Note: the PDK is modified. The flow below ran on IHP SG13G2 with a modified .lib file, in which the cells' delays, pin capacitances and power were randomly rescaled. The results are therefore not those of the original IHP SG13G2. The other PDK files (.lef, .gds, wire RC) are unchanged.

--- src/rtl/four_object_offset_gen.sv ---
// Four-object hit tester for the VGA draw path: per object, a registered drawRequest and
// bitmap offset, with positions and enables double-buffered and committed at start of frame.
module four_object_offset_gen_obj #(
    parameter int OBJECT_WIDTH_X  = 32,
    parameter int OBJECT_HEIGHT_Y = 32
) (
    input  logic        clk,
    input  logic        resetN,
    input  logic [10:0] pixel_x,
    input  logic [10:0] pixel_y,
    input  logic        start_of_frame,
    input  logic [10:0] top_left_x,
    input  logic [10:0] top_left_y,
    input  logic        pos_load,
    input  logic        obj_en,
    output logic        draw_request,
    output logic [10:0] offset_x,
    output logic [10:0] offset_y,
    output logic        pending
);
    logic [10:0] shadow_x, shadow_y, active_x, active_y;
    logic        shadow_en, active_en;
    logic        hit_x, hit_y, hit;

    // 12-bit compare so an object near column/row 2047 clips instead of wrapping to 0
    always_comb begin
        hit_x = ({1'b0, pixel_x} >= {1'b0, active_x}) &&
                ({1'b0, pixel_x} <  {1'b0, active_x} + 12'(OBJECT_WIDTH_X));
        hit_y = ({1'b0, pixel_y} >= {1'b0, active_y}) &&
                ({1'b0, pixel_y} <  {1'b0, active_y} + 12'(OBJECT_HEIGHT_Y));
        hit   = hit_x & hit_y;
    end

    always_ff @(posedge clk or negedge resetN) begin
        if (!resetN) begin
            shadow_x     <= '0;
            shadow_y     <= '0;
            active_x     <= '0;
            active_y     <= '0;
            shadow_en    <= 1'b0;
            active_en    <= 1'b0;
            pending      <= 1'b0;
            draw_request <= 1'b0;
            offset_x     <= '0;
            offset_y     <= '0;
        end else begin
            shadow_en <= obj_en;
            if (pos_load) begin
                shadow_x <= top_left_x;
                shadow_y <= top_left_y;
            end
            // Commit reads the pre-edge shadow; a same-cycle load stays pending for next frame
            if (start_of_frame) begin
                active_en <= shadow_en;
                if (pending) begin
                    active_x <= shadow_x;
                    active_y <= shadow_y;
                end
            end
            if (pos_load)
                pending <= 1'b1;
            else if (start_of_frame)
                pending <= 1'b0;
            draw_request <= hit & active_en;
            offset_x     <= hit ? pixel_x - active_x : '0;
            offset_y     <= hit ? pixel_y - active_y : '0;
        end
    end
endmodule

module four_object_offset_gen #(
    parameter int OBJECT_WIDTH_X  = 32,
    parameter int OBJECT_HEIGHT_Y = 32
) (
    input  logic        clk,
    input  logic        resetN,
    input  logic [10:0] pixelX,
    input  logic [10:0] pixelY,
    input  logic        startOfFrame,
    input  logic [10:0] topLeftX1,
    input  logic [10:0] topLeftX2,
    input  logic [10:0] topLeftX3,
    input  logic [10:0] topLeftX4,
    input  logic [10:0] topLeftY1,
    input  logic [10:0] topLeftY2,
    input  logic [10:0] topLeftY3,
    input  logic [10:0] topLeftY4,
    input  logic        posLoad1,
    input  logic        posLoad2,
    input  logic        posLoad3,
    input  logic        posLoad4,
    input  logic [3:0]  objEnable,
    output logic [10:0] offsetX1,
    output logic [10:0] offsetX2,
    output logic [10:0] offsetX3,
    output logic [10:0] offsetX4,
    output logic [10:0] offsetY1,
    output logic [10:0] offsetY2,
    output logic [10:0] offsetY3,
    output logic [10:0] offsetY4,
    output logic        drawRequest1,
    output logic        drawRequest2,
    output logic        drawRequest3,
    output logic        drawRequest4,
    output logic [3:0]  posPending
);
    localparam int NUM_OBJ = 4;

    logic [NUM_OBJ-1:0][10:0] tl_x, tl_y, off_x, off_y;
    logic [NUM_OBJ-1:0]       load, draw;

    assign tl_x = {topLeftX4, topLeftX3, topLeftX2, topLeftX1};
    assign tl_y = {topLeftY4, topLeftY3, topLeftY2, topLeftY1};
    assign load = {posLoad4, posLoad3, posLoad2, posLoad1};

    for (genvar i = 0; i < NUM_OBJ; i++) begin : g_obj
        four_object_offset_gen_obj #(
            .OBJECT_WIDTH_X (OBJECT_WIDTH_X),
            .OBJECT_HEIGHT_Y(OBJECT_HEIGHT_Y)
        ) u_obj (
            .clk           (clk),
            .resetN        (resetN),
            .pixel_x       (pixelX),
            .pixel_y       (pixelY),
            .start_of_frame(startOfFrame),
            .top_left_x    (tl_x[i]),
            .top_left_y    (tl_y[i]),
            .pos_load      (load[i]),
            .obj_en        (objEnable[i]),
            .draw_request  (draw[i]),
            .offset_x      (off_x[i]),
            .offset_y      (off_y[i]),
            .pending       (posPending[i])
        );
    end

    assign {drawRequest4, drawRequest3, drawRequest2, drawRequest1} = draw;
    assign {offsetX4, offsetX3, offsetX2, offsetX1} = off_x;
    assign {offsetY4, offsetY3, offsetY2, offsetY1} = off_y;
endmodule

--- config.mk ---
export PLATFORM = ihp-sg13g2
export DESIGN_NAME = four_object_offset_gen
export DESIGN_NICKNAME = d
export VERILOG_FILES = /design/src/rtl/four_object_offset_gen.sv
export SDC_FILE = /design/constraint.sdc
export NUM_CORES = 1
export LEC_CHECK = 0
export ABC_AREA = 1
export BUFFER_PORTS_ARGS = -buffer_cell sg13g2_buf_2
export CAP_MARGIN = 20
export CORE_MARGIN = 25
export CORE_UTILIZATION = 56
export CTS_BUF_LIST = sg13g2_buf_8 sg13g2_buf_16
export CTS_CLUSTER_SIZE = 7
export DETAILED_ROUTE_END_ITERATION = 6
export LIB_FILES = /design/modified/sg13g2_stdcell_typ_1p20V_25C.lib
export PLACE_DENSITY = 0.82
export SYNTH_ARGS = -nofsm -noshare
export SYNTH_HDL_FRONTEND = slang
export SYNTH_SLANG_ARGS = --single-unit
--- constraint.sdc ---
create_clock -name clk -period 1.61 [get_ports clk]
set_input_delay 0.2415 -clock clk [delete_from_list [all_inputs] [get_ports clk]]
set_output_delay 0.2415 -clock clk [all_outputs]
set_load 0.005 [all_outputs]
--- ihp-sg13g2_excerpts/config.mk ---
# From ihp-sg13g2/config.mk (excerpt)
# The design's config.mk overrides what is set with ?=.
export DONT_USE_CELLS += \
sg13g2_lgcp_1 \
sg13g2_sighold \
sg13g2_slgcp_1 \
sg13g2_dfrbp_2
export IO_PLACER_V ?= Metal2
export IO_PLACER_H ?= Metal3
export MIN_ROUTING_LAYER    ?= Metal2
export MAX_ROUTING_LAYER    ?= Metal5
--- ihp-sg13g2_excerpts/tech.lef ---
# From ihp-sg13g2/lef/sg13g2_tech.lef (excerpt)
LAYER Metal2
  TYPE ROUTING ;
  DIRECTION VERTICAL ;
  PITCH 0.48 ;
  WIDTH 0.20 ;
END Metal2
LAYER Metal3
  TYPE ROUTING ;
  DIRECTION HORIZONTAL ;
  PITCH 0.42 ;
  WIDTH 0.20 ;
END Metal3
LAYER Metal4
  TYPE ROUTING ;
  DIRECTION VERTICAL ;
  PITCH 0.48 ;
  WIDTH 0.20 ;
END Metal4
LAYER Metal5
  TYPE ROUTING ;
  DIRECTION HORIZONTAL ;
  PITCH 0.42 ;
  WIDTH 0.20 ;
END Metal5
# From ihp-sg13g2/lef/sg13g2_stdcell.lef (excerpt)
SITE CoreSite
  CLASS CORE ;
  SIZE 0.48 BY 3.78 ;
END CoreSite
--- ihp-sg13g2_excerpts/setRC.tcl ---
# From ihp-sg13g2/setRC.tcl (excerpt)
# Resistance in kohm and capacitance in pF, per um of wire. Final timing uses extracted values instead.
set_layer_rc -layer Metal2 -resistance 2.53519E-03 -capacitance 1.69121E-04
set_layer_rc -layer Metal3 -resistance 1.54329E-03 -capacitance 1.82832E-04
set_layer_rc -layer Metal4 -resistance 6.31424E-04 -capacitance 1.66454E-04
set_layer_rc -layer Metal5 -resistance 6.84051E-04 -capacitance 8.57431E-05
set_wire_rc -signal -resistance 2.07259E-03 -capacitance 1.73072E-04
set_wire_rc -clock -resistance 2.48603E-03 -capacitance 1.44812E-04
--- ihp-sg13g2_excerpts/modified/cells.lib ---
/* modified .lib (not the original values) */
/* An excerpt, not the whole library; the values are the modified ones that the flow read. Cells:
   for some kinds of gate, the type with the most total area after synthesis of run 1. Some cells of
   the worst setup path after layout of run 1 are included. Delay tables are given for some arcs of
   that path, cut to the rows and columns near its slews and loads. Where several tables fit an
   arc's edges, the slowest sets its delay; tables that set no delay on this path are left out.
   Further tables are examples, with their first few index points only. Everything else is left out.
   */
/* /design/modified/sg13g2_stdcell_typ_1p20V_25C.lib (modified) */
library (sg13g2_stdcell_typ_1p20V_25C) {
  delay_model : table_lookup;
  capacitive_load_unit (1,pf);
  leakage_power_unit : "1pW";
  time_unit : "1ns";
  voltage_unit : "1V";
  nom_voltage : 1.2;
  power_lut_template (POWER_7x7ds1) {
    variable_1 : input_transition_time;
    variable_2 : total_output_net_capacitance;
  }
  lu_table_template (TIMING_DELAY_7x7ds1) {
    variable_1 : input_net_transition;
    variable_2 : total_output_net_capacitance;
  }
  power_lut_template (passive_POWER_7x1ds1) {
    variable_1 : input_transition_time;
  }
  cell (sg13g2_a21o_1) {
    area : 12.7008;
    cell_leakage_power : 88.6458;
    pin (X) {
      direction : "output";
      function : "((A1*A2)+B1)";
      max_capacitance : 0.3;
      timing () {
        related_pin : "A1";
        timing_sense : positive_unate;
        timing_type : combinational;
        cell_rise (TIMING_DELAY_7x7ds1) {
          index_1 ("0.0186, 0.0966, 0.174");
          index_2 ("0.001, 0.0234");
          values ( \
            "0.0912686, 0.17115", \
            "0.131807, 0.211829", \
            "0.160536, 0.241827" \
          );
        }
      }
    }
    pin (A1) {
      direction : "input";
      capacitance : 0.00317957;
      rise_capacitance : 0.00317068;
      fall_capacitance : 0.00318847;
    }
    pin (A2) {
      direction : "input";
      capacitance : 0.00328459;
      rise_capacitance : 0.00333613;
      fall_capacitance : 0.00323304;
    }
    pin (B1) {
      direction : "input";
      capacitance : 0.00307901;
      rise_capacitance : 0.00315427;
      fall_capacitance : 0.00300375;
    }
  }
  cell (sg13g2_buf_1) {
    area : 7.2576;
    cell_leakage_power : 73.9124;
    pin (X) {
      direction : "output";
      function : "A";
      max_capacitance : 0.3;
      timing () {
        related_pin : "A";
        timing_sense : positive_unate;
        timing_type : combinational;
        cell_rise (TIMING_DELAY_7x7ds1) {
          index_1 ("0.0186, 0.0966");
          index_2 ("0.001, 0.0234");
          values ( \
            "0.0581501, 0.134919", \
            "0.0970799, 0.174597" \
          );
        }
      }
    }
    pin (A) {
      direction : "input";
      capacitance : 0.00242183;
      rise_capacitance : 0.00245322;
      fall_capacitance : 0.00239043;
    }
  }
  cell (sg13g2_dfrbpq_1) {
    area : 48.9888;
    cell_leakage_power : 464.57;
    pin (Q) {
      direction : "output";
      function : "IQ";
      max_capacitance : 0.3;
      timing () {
        related_pin : "CLK";
        timing_sense : non_unate;
        timing_type : rising_edge;
        cell_rise (TIMING_DELAY_7x7ds1) {
          index_1 ("0.0186, 0.0966");
          index_2 ("0.001, 0.0234, 0.039");
          values ( \
            "0.175069, 0.248143, 0.296657", \
            "0.217149, 0.290866, 0.33951" \
          );
        }
      }
    }
    pin (CLK) {
      direction : "input";
      capacitance : 0.00321283;
      rise_capacitance : 0.00344445;
      fall_capacitance : 0.00294261;
      internal_power () {
        rise_power (passive_POWER_7x1ds1) {
          index_1 ("0.0186, 0.0966");
          values ( \
            "0.0210994, 0.0203616" \
          );
        }
      }
    }
    pin (D) {
      direction : "input";
      capacitance : 0.00164676;
      rise_capacitance : 0.00163505;
      fall_capacitance : 0.00165848;
    }
    pin (RESET_B) {
      direction : "input";
      capacitance : 0.00590053;
      rise_capacitance : 0.00591204;
      fall_capacitance : 0.00589092;
    }
    ff (IQ,IQN) {
      clear : "RESET_B'";
      clocked_on : "CLK";
      next_state : "D";
    }
  }
  cell (sg13g2_inv_1) {
    area : 5.4432;
    cell_leakage_power : 46.6224;
    pin (Y) {
      direction : "output";
      function : "!(A)";
      max_capacitance : 0.3;
      timing () {
        related_pin : "A";
        timing_sense : negative_unate;
        timing_type : combinational;
        cell_rise (TIMING_DELAY_7x7ds1) {
          index_1 ("0.0186, 0.0966");
          index_2 ("0.001, 0.0234, 0.039");
          values ( \
            "0.0154235, 0.0636727, 0.0961028", \
            "0.0298751, 0.0955342, 0.129256" \
          );
        }
      }
    }
    pin (A) {
      direction : "input";
      capacitance : 0.0030395;
      rise_capacitance : 0.00309435;
      fall_capacitance : 0.00298465;
    }
  }
  cell (sg13g2_mux2_1) {
    area : 18.144;
    cell_leakage_power : 118.243;
    pin (X) {
      direction : "output";
      function : "(!S*A0)+(S*A1)";
      max_capacitance : 0.3;
      timing () {
        related_pin : "A0";
        timing_sense : positive_unate;
        timing_type : combinational;
        cell_rise (TIMING_DELAY_7x7ds1) {
          index_1 ("0.0186, 0.0966");
          index_2 ("0.001, 0.0234");
          values ( \
            "0.0730967, 0.138437", \
            "0.105955, 0.171603" \
          );
        }
      }
    }
    pin (A0) {
      direction : "input";
      capacitance : 0.00297519;
      rise_capacitance : 0.00302062;
      fall_capacitance : 0.00292975;
    }
    pin (A1) {
      direction : "input";
      capacitance : 0.00308653;
      rise_capacitance : 0.00313178;
      fall_capacitance : 0.00304128;
    }
    pin (S) {
      direction : "input";
      capacitance : 0.00540383;
      rise_capacitance : 0.00545335;
      fall_capacitance : 0.00535431;
    }
  }
  cell (sg13g2_nand2_1) {
    area : 7.2576;
    cell_leakage_power : 39.8103;
    pin (Y) {
      direction : "output";
      function : "!(A*B)";
      max_capacitance : 0.3;
      timing () {
        related_pin : "A";
        timing_sense : negative_unate;
        timing_type : combinational;
        cell_rise (TIMING_DELAY_7x7ds1) {
          index_1 ("0.0186, 0.0966");
          index_2 ("0.001, 0.0234");
          values ( \
            "0.0172657, 0.0660138", \
            "0.0332163, 0.0984299" \
          );
        }
      }
      internal_power () {
        related_pin : "B";
        rise_power (POWER_7x7ds1) {
          index_1 ("0.0186, 0.0966");
          index_2 ("0.001, 0.0234");
          values ( \
            "0.00339513, 0.00365192", \
            "0.00312961, 0.00341498" \
          );
        }
      }
    }
    pin (A) {
      direction : "input";
      capacitance : 0.00308795;
      rise_capacitance : 0.00313257;
      fall_capacitance : 0.00304332;
    }
    pin (B) {
      direction : "input";
      capacitance : 0.00318659;
      rise_capacitance : 0.00331275;
      fall_capacitance : 0.00306041;
    }
  }
  cell (sg13g2_nor2_1) {
    area : 7.2576;
    cell_leakage_power : 53.071;
    pin (Y) {
      direction : "output";
      function : "!(A+B)";
      max_capacitance : 0.3;
      timing () {
        related_pin : "A";
        timing_sense : negative_unate;
        timing_type : combinational;
        cell_rise (TIMING_DELAY_7x7ds1) {
          index_1 ("0.0186, 0.0966, 0.174");
          index_2 ("0.001, 0.0234");
          values ( \
            "0.0465622, 0.191938", \
            "0.0728278, 0.226484", \
            "0.0870995, 0.256628" \
          );
        }
      }
    }
    pin (A) {
      direction : "input";
      capacitance : 0.00419614;
      rise_capacitance : 0.00415681;
      fall_capacitance : 0.00423547;
    }
    pin (B) {
      direction : "input";
      capacitance : 0.0040283;
      rise_capacitance : 0.00413002;
      fall_capacitance : 0.00392657;
    }
  }
  cell (sg13g2_o21ai_1) {
    area : 9.072;
    cell_leakage_power : 75.984;
    pin (Y) {
      direction : "output";
      function : "!((A1+A2)*B1)";
      max_capacitance : 0.3;
      timing () {
        related_pin : "A2";
        timing_sense : negative_unate;
        timing_type : combinational;
        cell_rise (TIMING_DELAY_7x7ds1) {
          index_1 ("0.0966, 0.174");
          index_2 ("0.001, 0.0234");
          values ( \
            "0.104598, 0.29987", \
            "0.129165, 0.341286" \
          );
        }
      }
      internal_power () {
        related_pin : "B1";
        rise_power (POWER_7x7ds1) {
          index_1 ("0.0186, 0.0966, 0.174");
          index_2 ("0.001, 0.0234");
          values ( \
            "0.00229577, 0.00299195", \
            "0.00208786, 0.002672", \
            "0.00228886, 0.0024759" \
          );
        }
      }
    }
    pin (A1) {
      direction : "input";
      capacitance : 0.00350641;
      rise_capacitance : 0.00360275;
      fall_capacitance : 0.00341008;
    }
    pin (A2) {
      direction : "input";
      capacitance : 0.00347422;
      rise_capacitance : 0.00366864;
      fall_capacitance : 0.00327981;
    }
    pin (B1) {
      direction : "input";
      capacitance : 0.00333802;
      rise_capacitance : 0.0034316;
      fall_capacitance : 0.00324443;
    }
  }
  cell (sg13g2_tielo) {
    area : 7.2576;
    cell_leakage_power : 25.4531;
    pin (L_LO) {
      direction : "output";
      function : "0";
    }
  }
  cell (sg13g2_xor2_1) {
    area : 14.5152;
    cell_leakage_power : 125.676;
    pin (X) {
      direction : "output";
      function : "(A^B)";
      max_capacitance : 0.3;
      timing () {
        related_pin : "B";
        timing_sense : positive_unate;
        timing_type : combinational;
        when : "!A";
        cell_fall (TIMING_DELAY_7x7ds1) {
          index_1 ("0.0186, 0.0966");
          index_2 ("0.001, 0.0234");
          values ( \
            "0.107683, 0.188695", \
            "0.149197, 0.23213" \
          );
        }
      }
    }
    pin (A) {
      direction : "input";
      capacitance : 0.00764121;
      rise_capacitance : 0.00773215;
      fall_capacitance : 0.00755025;
    }
    pin (B) {
      direction : "input";
      capacitance : 0.00683036;
      rise_capacitance : 0.0069383;
      fall_capacitance : 0.00672242;
    }
  }
}
Results with the modified .lib:
* Use of the excerpt's cells after synthesis of run 1
** Cells by type
- dfrbpq_1 :: count 232, area 11365.4 µm²
- nand2_1 :: count 475, area 3447.4 µm²
- o21ai_1 :: count 243, area 2204.5 µm²
- inv_1 :: count 251, area 1366.2 µm²
- buf_1 :: count 96, area 696.7 µm²
- xor2_1 :: count 25, area 362.9 µm²
- a21o_1 :: count 18, area 228.6 µm²
- mux2_1 :: count 4, area 72.6 µm²
- nor2_1 :: count 3, area 21.8 µm²
- tielo :: count 1, area 7.3 µm²
- types not in the excerpt (12) :: count 286, area 2990.1 µm²
- all cells :: count 1634, area 22763.5 µm²

* Worst setup path after layout of run 1, arc by arc
With extracted wires. A load is pins plus wire; the timer also models wire resistance, so a delay can differ from the table's value at that load.
** Start of the path
- Kind :: register -> register
- Clock arrival at the launching flip-flop :: 0.3668 ns
** Arc by arc
- dfrbpq_1 :: timing arc CLK to Q, transitions rise to rise, input wire delay 0.0000 ns, input transition 0.0302 ns, load 0.0295 pF, cell delay 0.2733 ns
- nand3_1 :: timing arc A to Y, transitions rise to fall, input wire delay 0.0003 ns, input transition 0.1403 ns, load 0.0189 pF, cell delay 0.1556 ns
- inv_2 :: timing arc A to Y, transitions fall to rise, input wire delay 0.0002 ns, input transition 0.1424 ns, load 0.0106 pF, cell delay 0.0457 ns
- nand2_2 :: timing arc A to Y, transitions rise to fall, input wire delay 0.0000 ns, input transition 0.0360 ns, load 0.0169 pF, cell delay 0.0524 ns
- xor2_1 :: timing arc B to X, transitions fall to fall, input wire delay 0.0001 ns, input transition 0.0521 ns, load 0.0075 pF, cell delay 0.1494 ns
- o21ai_1 :: timing arc A2 to Y, transitions fall to rise, input wire delay 0.0001 ns, input transition 0.0987 ns, load 0.0045 pF, cell delay 0.1357 ns
- nand2b_1 :: timing arc A_N to Y, transitions rise to rise, input wire delay 0.0000 ns, input transition 0.1062 ns, load 0.0076 pF, cell delay 0.0818 ns
- nand2b_2 :: timing arc B to Y, transitions rise to fall, input wire delay 0.0001 ns, input transition 0.0349 ns, load 0.0039 pF, cell delay 0.0293 ns
- nand2_1 :: timing arc A to Y, transitions fall to rise, input wire delay 0.0000 ns, input transition 0.0216 ns, load 0.0065 pF, cell delay 0.0299 ns
- nand3_1 :: timing arc B to Y, transitions rise to fall, input wire delay 0.0001 ns, input transition 0.0338 ns, load 0.0071 pF, cell delay 0.0726 ns
- inv_2 :: timing arc A to Y, transitions fall to rise, input wire delay 0.0001 ns, input transition 0.0651 ns, load 0.0399 pF, cell delay 0.0723 ns
- buf_1 :: timing arc A to X, transitions rise to rise, input wire delay 0.0010 ns, input transition 0.0715 ns, load 0.0174 pF, cell delay 0.1412 ns
- nand3_1 :: timing arc A to Y, transitions rise to fall, input wire delay 0.0002 ns, input transition 0.0928 ns, load 0.0049 pF, cell delay 0.0711 ns
- inv_1 :: timing arc A to Y, transitions fall to rise, input wire delay 0.0000 ns, input transition 0.0563 ns, load 0.0034 pF, cell delay 0.0284 ns
** End of the path
- Arrival :: 1.7076 ns
- Data required time :: 1.8619 ns
- Slack :: 0.1542 ns

Results with the modified .lib:
==> results of run 1 <==
==> stage by stage <==
stage | hold slack, ns | instances | worst slack, ns
2_1_floorplan | 0.263 | 1681 | 0.399
3_3_place_gp | 0.269 | 1857 | 0.139
3_5_place_dp | 0.281 | 1857 | 0.0533
4_1_cts | 0.0156 | 1912 | 0.141
5_1_grt | 0.00628 | 1915 | 0.0254
6_report | 0.0415 | 1915 | 0.154
==> timing repair <==
action,4_1_cts,5_1_grt
endpoints found under the setup margin,0,3
hold buffers,4,0
resized for setup,0,0
endpoints found under the hold margin,4,0
setup buffers,0,3
==> kinds of logic (layout without fill, tap and decap cells) <==
family          after synthesis  after routing  share of synthesized area
xor+xnor                     47             47                     0.0300
simple gates                710            710                      0.248
other cells                   1             48                   0.000319
buf+inv                     379            613                      0.112
mux                           4              4                    0.00319
flops                       232            232                      0.499
compound gates              261            261                      0.107
==> metal layers <==
| metal | global-route usage | part of all wire | vias up |
|---|---|---|---|
| Metal1 | - | - | 5723 |
| Metal2 | 0.236 | 0.53 | 4660 |
| Metal3 | 0.150 | 0.43 | 292 |
| Metal5 | 0 | 0.00052 | - |
| Metal4 | 0.00234 | 0.039 | 4 |
==> cell usage after synthesis, drive strengths merged <==
cell type,number
nand2,482
inv,261
o21ai,243
dfrbpq,232
buf,118
nand3,111
nand2b,98
xor2,25
xnor2,22
a21o,18
nand4,16
mux2,4
nor2,3
tielo,1
==> cell usage in the layout, fill, tap and decap left out, types with 22 or more instances in the layout <==
cell and n:
dfrbpq_1 232, xor2_1 25, buf_2 189, o21ai_1 243, buf_1 92, nand2b_1 91, nand2_1 475, inv_1 252
nand3_1 111, tielo 48, buf_16 41, xnor2_1 22
==> path summary, 6_finish.rpt <==
path                                                to
min in group asynchronous   g_obj[1].u_obj.active_y[7]
max                         g_obj[1].u_obj.offset_y[3]
max in group asynchronous   g_obj[1].u_obj.shadow_y[4]
max reg2reg                 g_obj[1].u_obj.offset_y[3]
min reg2reg                g_obj[0].u_obj.draw_request
min                         g_obj[2].u_obj.shadow_y[2]
==> power groups by stage <==
stage	combinational, uW	clock, uW	sequential, uW
after detailed placement	2760	0	16600
after CTS	2790	9170	16400
after global placement	2690	0	16500
final	2810	9130	16400
after global routing	3080	9380	16500
after floorplan	2210	0	16500
==> registers in the layout (all words and copies together) (netlist names) <==
register	count
g_obj.u_obj.active_x	44
g_obj.u_obj.active_en	4
g_obj.u_obj.active_y	44
g_obj.u_obj.draw_request	4
g_obj.u_obj.pending	4
g_obj.u_obj.shadow_x	44
g_obj.u_obj.shadow_en	4
g_obj.u_obj.shadow_y	44
g_obj.u_obj.offset_x	20
g_obj.u_obj.offset_y	20
==> final cells by class <==
type,count,area share
tie cells,48,0.0130
clock buffers,50,0.0772
flip-flops and latches,232,0.424
clock inverters,1,0.000203
repair buffers,301,0.103
inverters,261,0.0539
multi-input cells,1022,0.330
==> critical path, cell delays in order (launching register included) <==
cell,delay [ns]
dfrbpq_1,0.27
nand3_1,0.16
inv_2,0.05
nand2_2,0.05
xor2_1,0.15
o21ai_1,0.14
nand2b_1,0.08
nand2b_2,0.03
nand2_1,0.03
nand3_1,0.07
inv_2,0.07
buf_1,0.14
nand3_1,0.07
inv_1,0.03
==> impl_metrics.toml, run 1 <==
[timing]
grt_setup_unrepaired = "false"
max-slew-margin-rel = 0.878
final.period_utilization = 0.904
report.final.setup_viol = 0
timing.clock.skew_ns = 0.0141
max_fanout_violation_count = 0
finalHoldViolCount = 0
setup_tns_ns = 0
maxSlewViolCount = 0
fin_crit_ns = 1.46
worst-slew-pin-transition_ns = 0.305
achievable-frequency_ghz = 0.687

[power]
pwr_density_cell_nw_per_um2 = 1060
power.ir.vdd_worst_uv = 42100
switching_share = 0.125
intPower_uw = 24800
power.combinational.fraction = 0.099
totalPowerFinal_uw = 28400
pwr-share-clk = 0.322
power.sequential.fraction = 0.579
p_switching_uw = 3550
power_leakage_uw = 0.528

[synthesis]
synth_area_leaders = "dfrbpq_1, nand2_1, o21ai_1, inv_1, nand3_1"
postSynthRegisterBits = 232
synthesis_warning_total = 1
post-synth-top-area-fraction = 0.499
seq_area_frac_synth = 0.499
synth_area_um2 = 22800
yosysUniqueCellTypes = 22
synthDominantAreaCellType = "dfrbpq_1"
synthCells = 1634
syn_area_per_cell_um2 = 13.9

[die]
n_tap_cell = 0
dieHeight_um = 252
die_width_um = 252
initial_standard_cell_utilization_of_the_core = 0.576
design.core.area_um2 = 39500
placementRows = 52
die-area_um2 = 63300
io-pin-count = 217

[clock_network]
clock_latency_ns = 0.38
ctsRootBufferMaster = "buf_8"
cts.path.max_buffers = 3
clk_transition_reported_paths_ns = 0.03
cts_htree_levels = 3
cts-buffers-inserted = 43
tritoncts = "built"
clkSinkCount = 232

[worst_setup_path]
setup.worst_path.class = "reg2reg"
critPathCaptureType = "register"
critPathArrivalTime_ns = 1.71
timing.critical_path.from = "g_obj[1].u_obj.active_x[5]"
critical_path_peak_fanout = 8
critical_path_start_type = "register"
worst-r2r-cell-count = 13
reg2reg_setup_slack_ns = 0.15
r2r-start = "g_obj[1].u_obj.active_x[5]"
required_ns = 1.86

[worst_hold_path]
hold_path_class = "in2reg"
hold_path.startpoint = "topLeftY3[2]"
whs_path_depth = 3

[global_route]
grt_start_max_net_pins = 9
first_global_vias = 10500
antenna_violations_before_repair = 0
grt_overflow_total = 0
grt.total_usage = 0.0948
wire_length_of_the_first_global_routing_pass_um = 70500

[cells_and_area]
post_route_cells_drive_above_1_share = 0.146
flow.area_growth_from_synthesis_pct = 17.9
antenna_cells_inserted = 0
final_nets = 2030
postLayoutCoreUtil = 0.679
postLayoutCellArea_um2 = 26800
seq_cell_area_um2 = 11400
final.fill_count = 1926
multiInputGateArea_um2 = 8840

[detailed_routing]
detailed_route_drc_error_count = 0
detail-route-antenna-nets = 0
wl_final_um = 46400
via_count = 10700
detailedRoute.firstPassIterationCount = 5
avgRoutedWirePerCell_um = 24.2
wirelength_metal2_um = 24500
wl_metal4_um = 1820
metal3RoutedLength_um = 20000
routed_via_density = 5.58
drtIter0Drc = 578

[place]
gp_congestion = 0.518
dp_hpwl_um = 38000
placement.cell_area_um2 = 24700
io_buffer_count = 168

[status]
status = "finished, final reports clean"

[job]
maxCapViolations = 0
(Power assumes the default switching activity.)
==> run 2: changes to the inputs <==
- CORE_UTILIZATION: 56 -> 51
- PLACE_DENSITY: 0.82 -> 0.78
- SLEW_MARGIN: default -> 25
- clock period: 1.61 -> 1.3 ns (I/O delays scaled with it)
Results with the modified .lib:
==> impl_metrics.toml, run 2 (synthesis results as in run 1) <==
[timing]
report.final.setup_viol = 0
finalHoldViolCount = 0
achievable-frequency_ghz = 0.782
timing.clock.skew_ns = 0.00740
maxSlewViolCount = 0
max-slew-margin-rel = 0.876
worst-slew-pin-transition_ns = 0.311
grt_setup_unrepaired = "true"
fin_crit_ns = 1.28
final.period_utilization = 0.984
setup_tns_ns = 0
max_fanout_violation_count = 0

[clock_network]
cts.path.max_buffers = 3
tritoncts = "built"
ctsRootBufferMaster = "buf_8"
clkSinkCount = 232
clk_transition_reported_paths_ns = 0.03
cts-buffers-inserted = 43
cts_htree_levels = 3
clock_latency_ns = 0.38

[die]
design.core.area_um2 = 43800
die-area_um2 = 68300
io-pin-count = 217
dieHeight_um = 261
n_tap_cell = 0
die_width_um = 261
initial_standard_cell_utilization_of_the_core = 0.520
placementRows = 55

[global_route]
grt_overflow_total = 0
antenna_violations_before_repair = 0
grt_start_max_net_pins = 9
first_global_vias = 11100
grt.total_usage = 0.0952
wire_length_of_the_first_global_routing_pass_um = 76400

[job]
maxCapViolations = 0

[cells_and_area]
flow.area_growth_from_synthesis_pct = 30.5
antenna_cells_inserted = 0
post_route_cells_drive_above_1_share = 0.170
final_nets = 2256
layout.cells.most_common = "nand2_1"
postLayoutCellArea_um2 = 29700
mostFrequentLayoutCells = "nand2_1, inv_1, o21ai_1"
final.fill_count = 2064

[detailed_routing]
drtIter0Drc = 589
avgRoutedWirePerCell_um = 23.9
wl_metal4_um = 2450
routed_via_density = 5.46
wl_final_um = 51300
detail-route-antenna-nets = 0
via_count = 11700
wirelength_metal2_um = 27900
detailed_route_drc_error_count = 0
detailedRoute.firstPassIterationCount = 4
metal3RoutedLength_um = 20900

[worst_setup_path]
critical_path_peak_fanout = 8
critPathCaptureType = "register"
required_ns = 1.55
critPathArrivalTime_ns = 1.53
critical_path_start_type = "register"
setup.worst_path.class = "reg2reg"

[power]
power.combinational.fraction = 0.122
switching_share = 0.128
intPower_uw = 31500
power_leakage_uw = 0.607
pwr-share-clk = 0.314
p_switching_uw = 4630
power.sequential.fraction = 0.564
power.ir.vdd_worst_uv = 52800
pwr_density_cell_nw_per_um2 = 1220

[worst_hold_path]
hold_path_class = "in2reg"

[place]
dp_hpwl_um = 40300
gp_congestion = 0.553
placement.cell_area_um2 = 25800
io_buffer_count = 168

[status]
status = "finished, final reports clean"
## run 2: cell types whose count changed in the layout (fill, tap and decap cells not counted), moves of 2 or more
cell	change
nand2b_2	+6
nand2_2	+23
dfrbpq_2	+22
inv_4	+2
dfrbpq_1	-22
buf_1	+112
nand2_1	-23
nand2b_1	-6
buf_8	+16
dlygate4sd3_1	+82
buf_2	+14
## run 2: worst paths after layout
path / start / cells past startpoint / to / slack [ns]
hold / removal: topLeftX2[7] / 3 / g_obj[1].u_obj.shadow_x[7] / 0.03
min in group asynchronous: resetN / 3 / g_obj[3].u_obj.shadow_y[1] / 0.26
max in group asynchronous: resetN / 5 / g_obj[3].u_obj.shadow_x[3] / 0.45
setup reg to reg: g_obj[3].u_obj.active_x[1] / 18 / g_obj[3].u_obj.offset_y[1] / 0.02
setup / recovery: g_obj[3].u_obj.active_x[1] / 18 / g_obj[3].u_obj.offset_y[1] / 0.02
hold reg to reg: g_obj[3].u_obj.active_en / 2 / g_obj[3].u_obj.draw_request / 0.28
## run 2: repair_timing
| item | in CTS | in global routing |
|---|---|---|
| hold buffers | 82 | 4 |
| setup endpoints to repair | 20 | 44 |
| gates cloned | 0 | 0 |
| setup buffers | 1 | 24 |
| endpoints found under the hold margin | 82 | 4 |
| pin swaps | 3 | 26 |
| gates resized for setup | 7 | 56 |
## run 2: metrics by stage
| stage | hold slack, ns | power (uW) | std cells | setup slack [ns] | utilization |
|---|---|---|---|---|---|
| floorplan | 0.231 | 23100 | 1681 | 0.104 | - |
| global placement | 0.269 | 24200 | 1975 | -0.112 | 0.588 |
| detailed placement | 0.273 | 24300 | 1979 | -0.167 | 0.589 |
| CTS | 0.00124 | 35900 | 2113 | 0.00235 | 0.668 |
| global route | 0.00135 | 36900 | 2141 | -0.0700 | 0.678 |
| finish | 0.0285 | 36200 | 2141 | 0.0211 | 0.678 |
## run 2: area by class of cell
| class | instances | area, um^2 | area share |
|---|---|---|---|
| tie cells | 48 | 348 | 0.0117 |
| flip-flops and latches | 232 | 11400 | 0.384 |
| clock buffers | 50 | 2070 | 0.0697 |
| clock inverters | 1 | 5.44 | 0.000183 |
| repair buffers | 527 | 5470 | 0.184 |
| inverters | 261 | 1460 | 0.0490 |
| multi-input cells | 1022 | 8960 | 0.301 |
## run 2: power groups by stage
stage / logic [uW] / clock network [uW] / registers (uW)
2_1_floorplan: 2730 / 0 / 20400
3_3_place_gp: 3750 / 0 / 20500
3_5_place_dp: 3840 / 0 / 20500
4_1_cts: 4150 / 11400 / 20300
5_1_grt: 4770 / 11700 / 20400
6_report: 4420 / 11400 / 20400
## run 2: layer usage
| layer | global-route usage | vias to the layer above | share of wire |
|---|---|---|---|
| Metal5 | 0 | - | 0 |
| Metal1 | - | 6175 | - |
| Metal4 | 0.00182 | 0 | 0.048 |
| Metal3 | 0.142 | 377 | 0.41 |
| Metal2 | 0.249 | 5135 | 0.54 |
## run 2: critical path: stages, from the launching register on
cell	delay, ns
dfrbpq_2	0.23
nand2b_2	0.09
nand3_1	0.09
nand3_1	0.05
nand3_1	0.08
nand3_1	0.05
nand2b_1	0.05
nand2_1	0.03
nand2_1	0.04
nand2b_1	0.05
nand2_2	0.04
nand2_2	0.03
nand2_2	0.03
inv_2	0.02
nand2_2	0.04
inv_4	0.04
buf_16	0.08
nand3_1	0.07
inv_1	0.03
==> run 3: changes to the inputs <==
- CORE_UTILIZATION: 51 -> 56
- PLACE_DENSITY: 0.78 -> 0.82
- REMOVE_ABC_BUFFERS: default -> 1
- clock period: 1.3 -> 1.4 ns (I/O delays scaled with it)
Results with the modified .lib:
==> impl_metrics.toml, run 3 (synthesis results as in run 1) <==
[die]
die-area_um2 = 63300
placementRows = 52
io-pin-count = 217
die_width_um = 252
design.core.area_um2 = 39500
initial_standard_cell_utilization_of_the_core = 0.576
n_tap_cell = 0
dieHeight_um = 252

[job]
maxCapViolations = 0

[timing]
final.period_utilization = 0.985
finalHoldWorstSlack_ns = 0.0260
fin_crit_ns = 1.38
report.final.setup_viol = 0
worst-slew-pin-transition_ns = 0.334
max_fanout_violation_count = 0
grt_setup_unrepaired = "true"
maxSlewViolCount = 0
setup_tns_ns = 0
achievable-frequency_ghz = 0.725
finalHoldViolCount = 0
timing.clock.skew_ns = 0.0103
max-slew-margin-rel = 0.867

[global_route]
wire_length_of_the_first_global_routing_pass_um = 76900
grt_start_max_net_pins = 9
antenna_violations_before_repair = 0
first_global_vias = 10900
grt.total_usage = 0.105
grt_overflow_total = 0

[place]
io_buffer_count = 168
placement.cell_area_um2 = 25300
gp_congestion = 0.516
dp_hpwl_um = 39900

[power]
pwr_density_cell_nw_per_um2 = 1170
power_leakage_uw = 0.508
power.ir.vdd_worst_uv = 33400

[worst_setup_path]
critical_path_start_type = "register"
critical_path_peak_fanout = 5
critPathCaptureType = "register"
critPathArrivalTime_ns = 1.62
required_ns = 1.64
setup.worst_path.class = "reg2reg"
worst-r2r-cell-count = 16

[detailed_routing]
via_count = 11600
drtIter0Drc = 837
routed_via_density = 5.62
avgRoutedWirePerCell_um = 25.5
detailed_route_drc_error_count = 0
detailedRoute.firstPassIterationCount = 6
wirelength_metal2_um = 29200
wl_metal4_um = 3160
metal3RoutedLength_um = 20200
wl_final_um = 52600
detail-route-antenna-nets = 0

[clock_network]
cts-buffers-inserted = 43
clkSinkCount = 232
cts.path.max_buffers = 3
cts_htree_levels = 3
ctsRootBufferMaster = "buf_8"
clk_transition_reported_paths_ns = 0.03
clock_latency_ns = 0.37
tritoncts = "built"

[cells_and_area]
flow.area_growth_from_synthesis_pct = 26.3
seq_cell_area_um2 = 11400
multiInputGateArea_um2 = 8930
antenna_cells_inserted = 0
final_nets = 2175
mostFrequentLayoutCells = "nand2_1, inv_1, o21ai_1"
layout.cells.most_common = "nand2_1"
final.fill_count = 1745
postLayoutCellArea_um2 = 28800
post_route_cells_drive_above_1_share = 0.167

[worst_hold_path]
hold_path_class = "in2reg"
whs_path_depth = 3

[status]
status = "finished, final reports clean"
## run 3: stage by stage
step	utilization	instances	setup slack [ns]	power [uW]
after floorplan	-	1563	0.252	21100
after global placement	0.641	1925	-0.0416	22400
after detailed placement	0.641	1926	-0.0850	22600
after CTS	0.711	2019	0.00501	33200
after global routing	0.727	2060	-0.0633	34200
final	0.727	2060	0.0207	33500
## run 3: timing repair
item	in CTS	in global routing
hold buffers	42	15
resized for setup	2	49
endpoints found under the setup margin	8	44
setup buffers	0	26
endpoints found under the hold margin	42	15
pin swaps	0	14
## run 3: final timing paths
check,from,endpoint,slack [ns]
worst max-delay path,g_obj[0].u_obj.active_x[3],g_obj[0].u_obj.offset_y[0],0.02
worst min-delay path,topLeftX4[9],g_obj[3].u_obj.shadow_x[9],0.03
worst max register to register,g_obj[0].u_obj.active_x[3],g_obj[0].u_obj.offset_y[0],0.02
worst min register to register,g_obj[0].u_obj.active_en,g_obj[0].u_obj.draw_request,0.30
max in group asynchronous,resetN,g_obj[0].u_obj.shadow_y[1],0.48
min in group asynchronous,resetN,g_obj[1].u_obj.offset_y[2],0.31
## run 3: cell type report
class                   instances  area share
clock buffers                  50      0.0721
clock inverters                 1    0.000189
inverters                     261      0.0505
multi-input cells            1022       0.310
flip-flops and latches        232       0.397
tie cells                      48      0.0121
repair buffers                446       0.158
## run 3: worst max-delay path: stages, from the launching register on
cell      delay, ns
dfrbpq_1       0.22
xnor2_1        0.18
nand3_1        0.12
nand2_2        0.05
nand2_2        0.04
nand2_1        0.03
nand2_1        0.04
nand2b_1       0.04
nand2b_2       0.04
nand2b_2       0.02
nand2_1        0.03
nand2_1        0.03
nand3_1        0.07
inv_2          0.09
buf_8          0.12
nand3_1        0.08
inv_1          0.04
## run 3: per-layer routing
metal / vias to the layer above / global-route usage / part of all wire
Metal5: - / 0 / 0
Metal4: 0 / 0.00565 / 0.060
Metal3: 437 / 0.148 / 0.38
Metal2: 5135 / 0.279 / 0.56
Metal1: 6015 / - / -
## run 3: power breakdown
group	total, uW	switching, uW	internal (uW)
registers	18900	300	18600
clock network	10600	2330	8260
logic	4020	1730	2290
total	33500	4360	29200
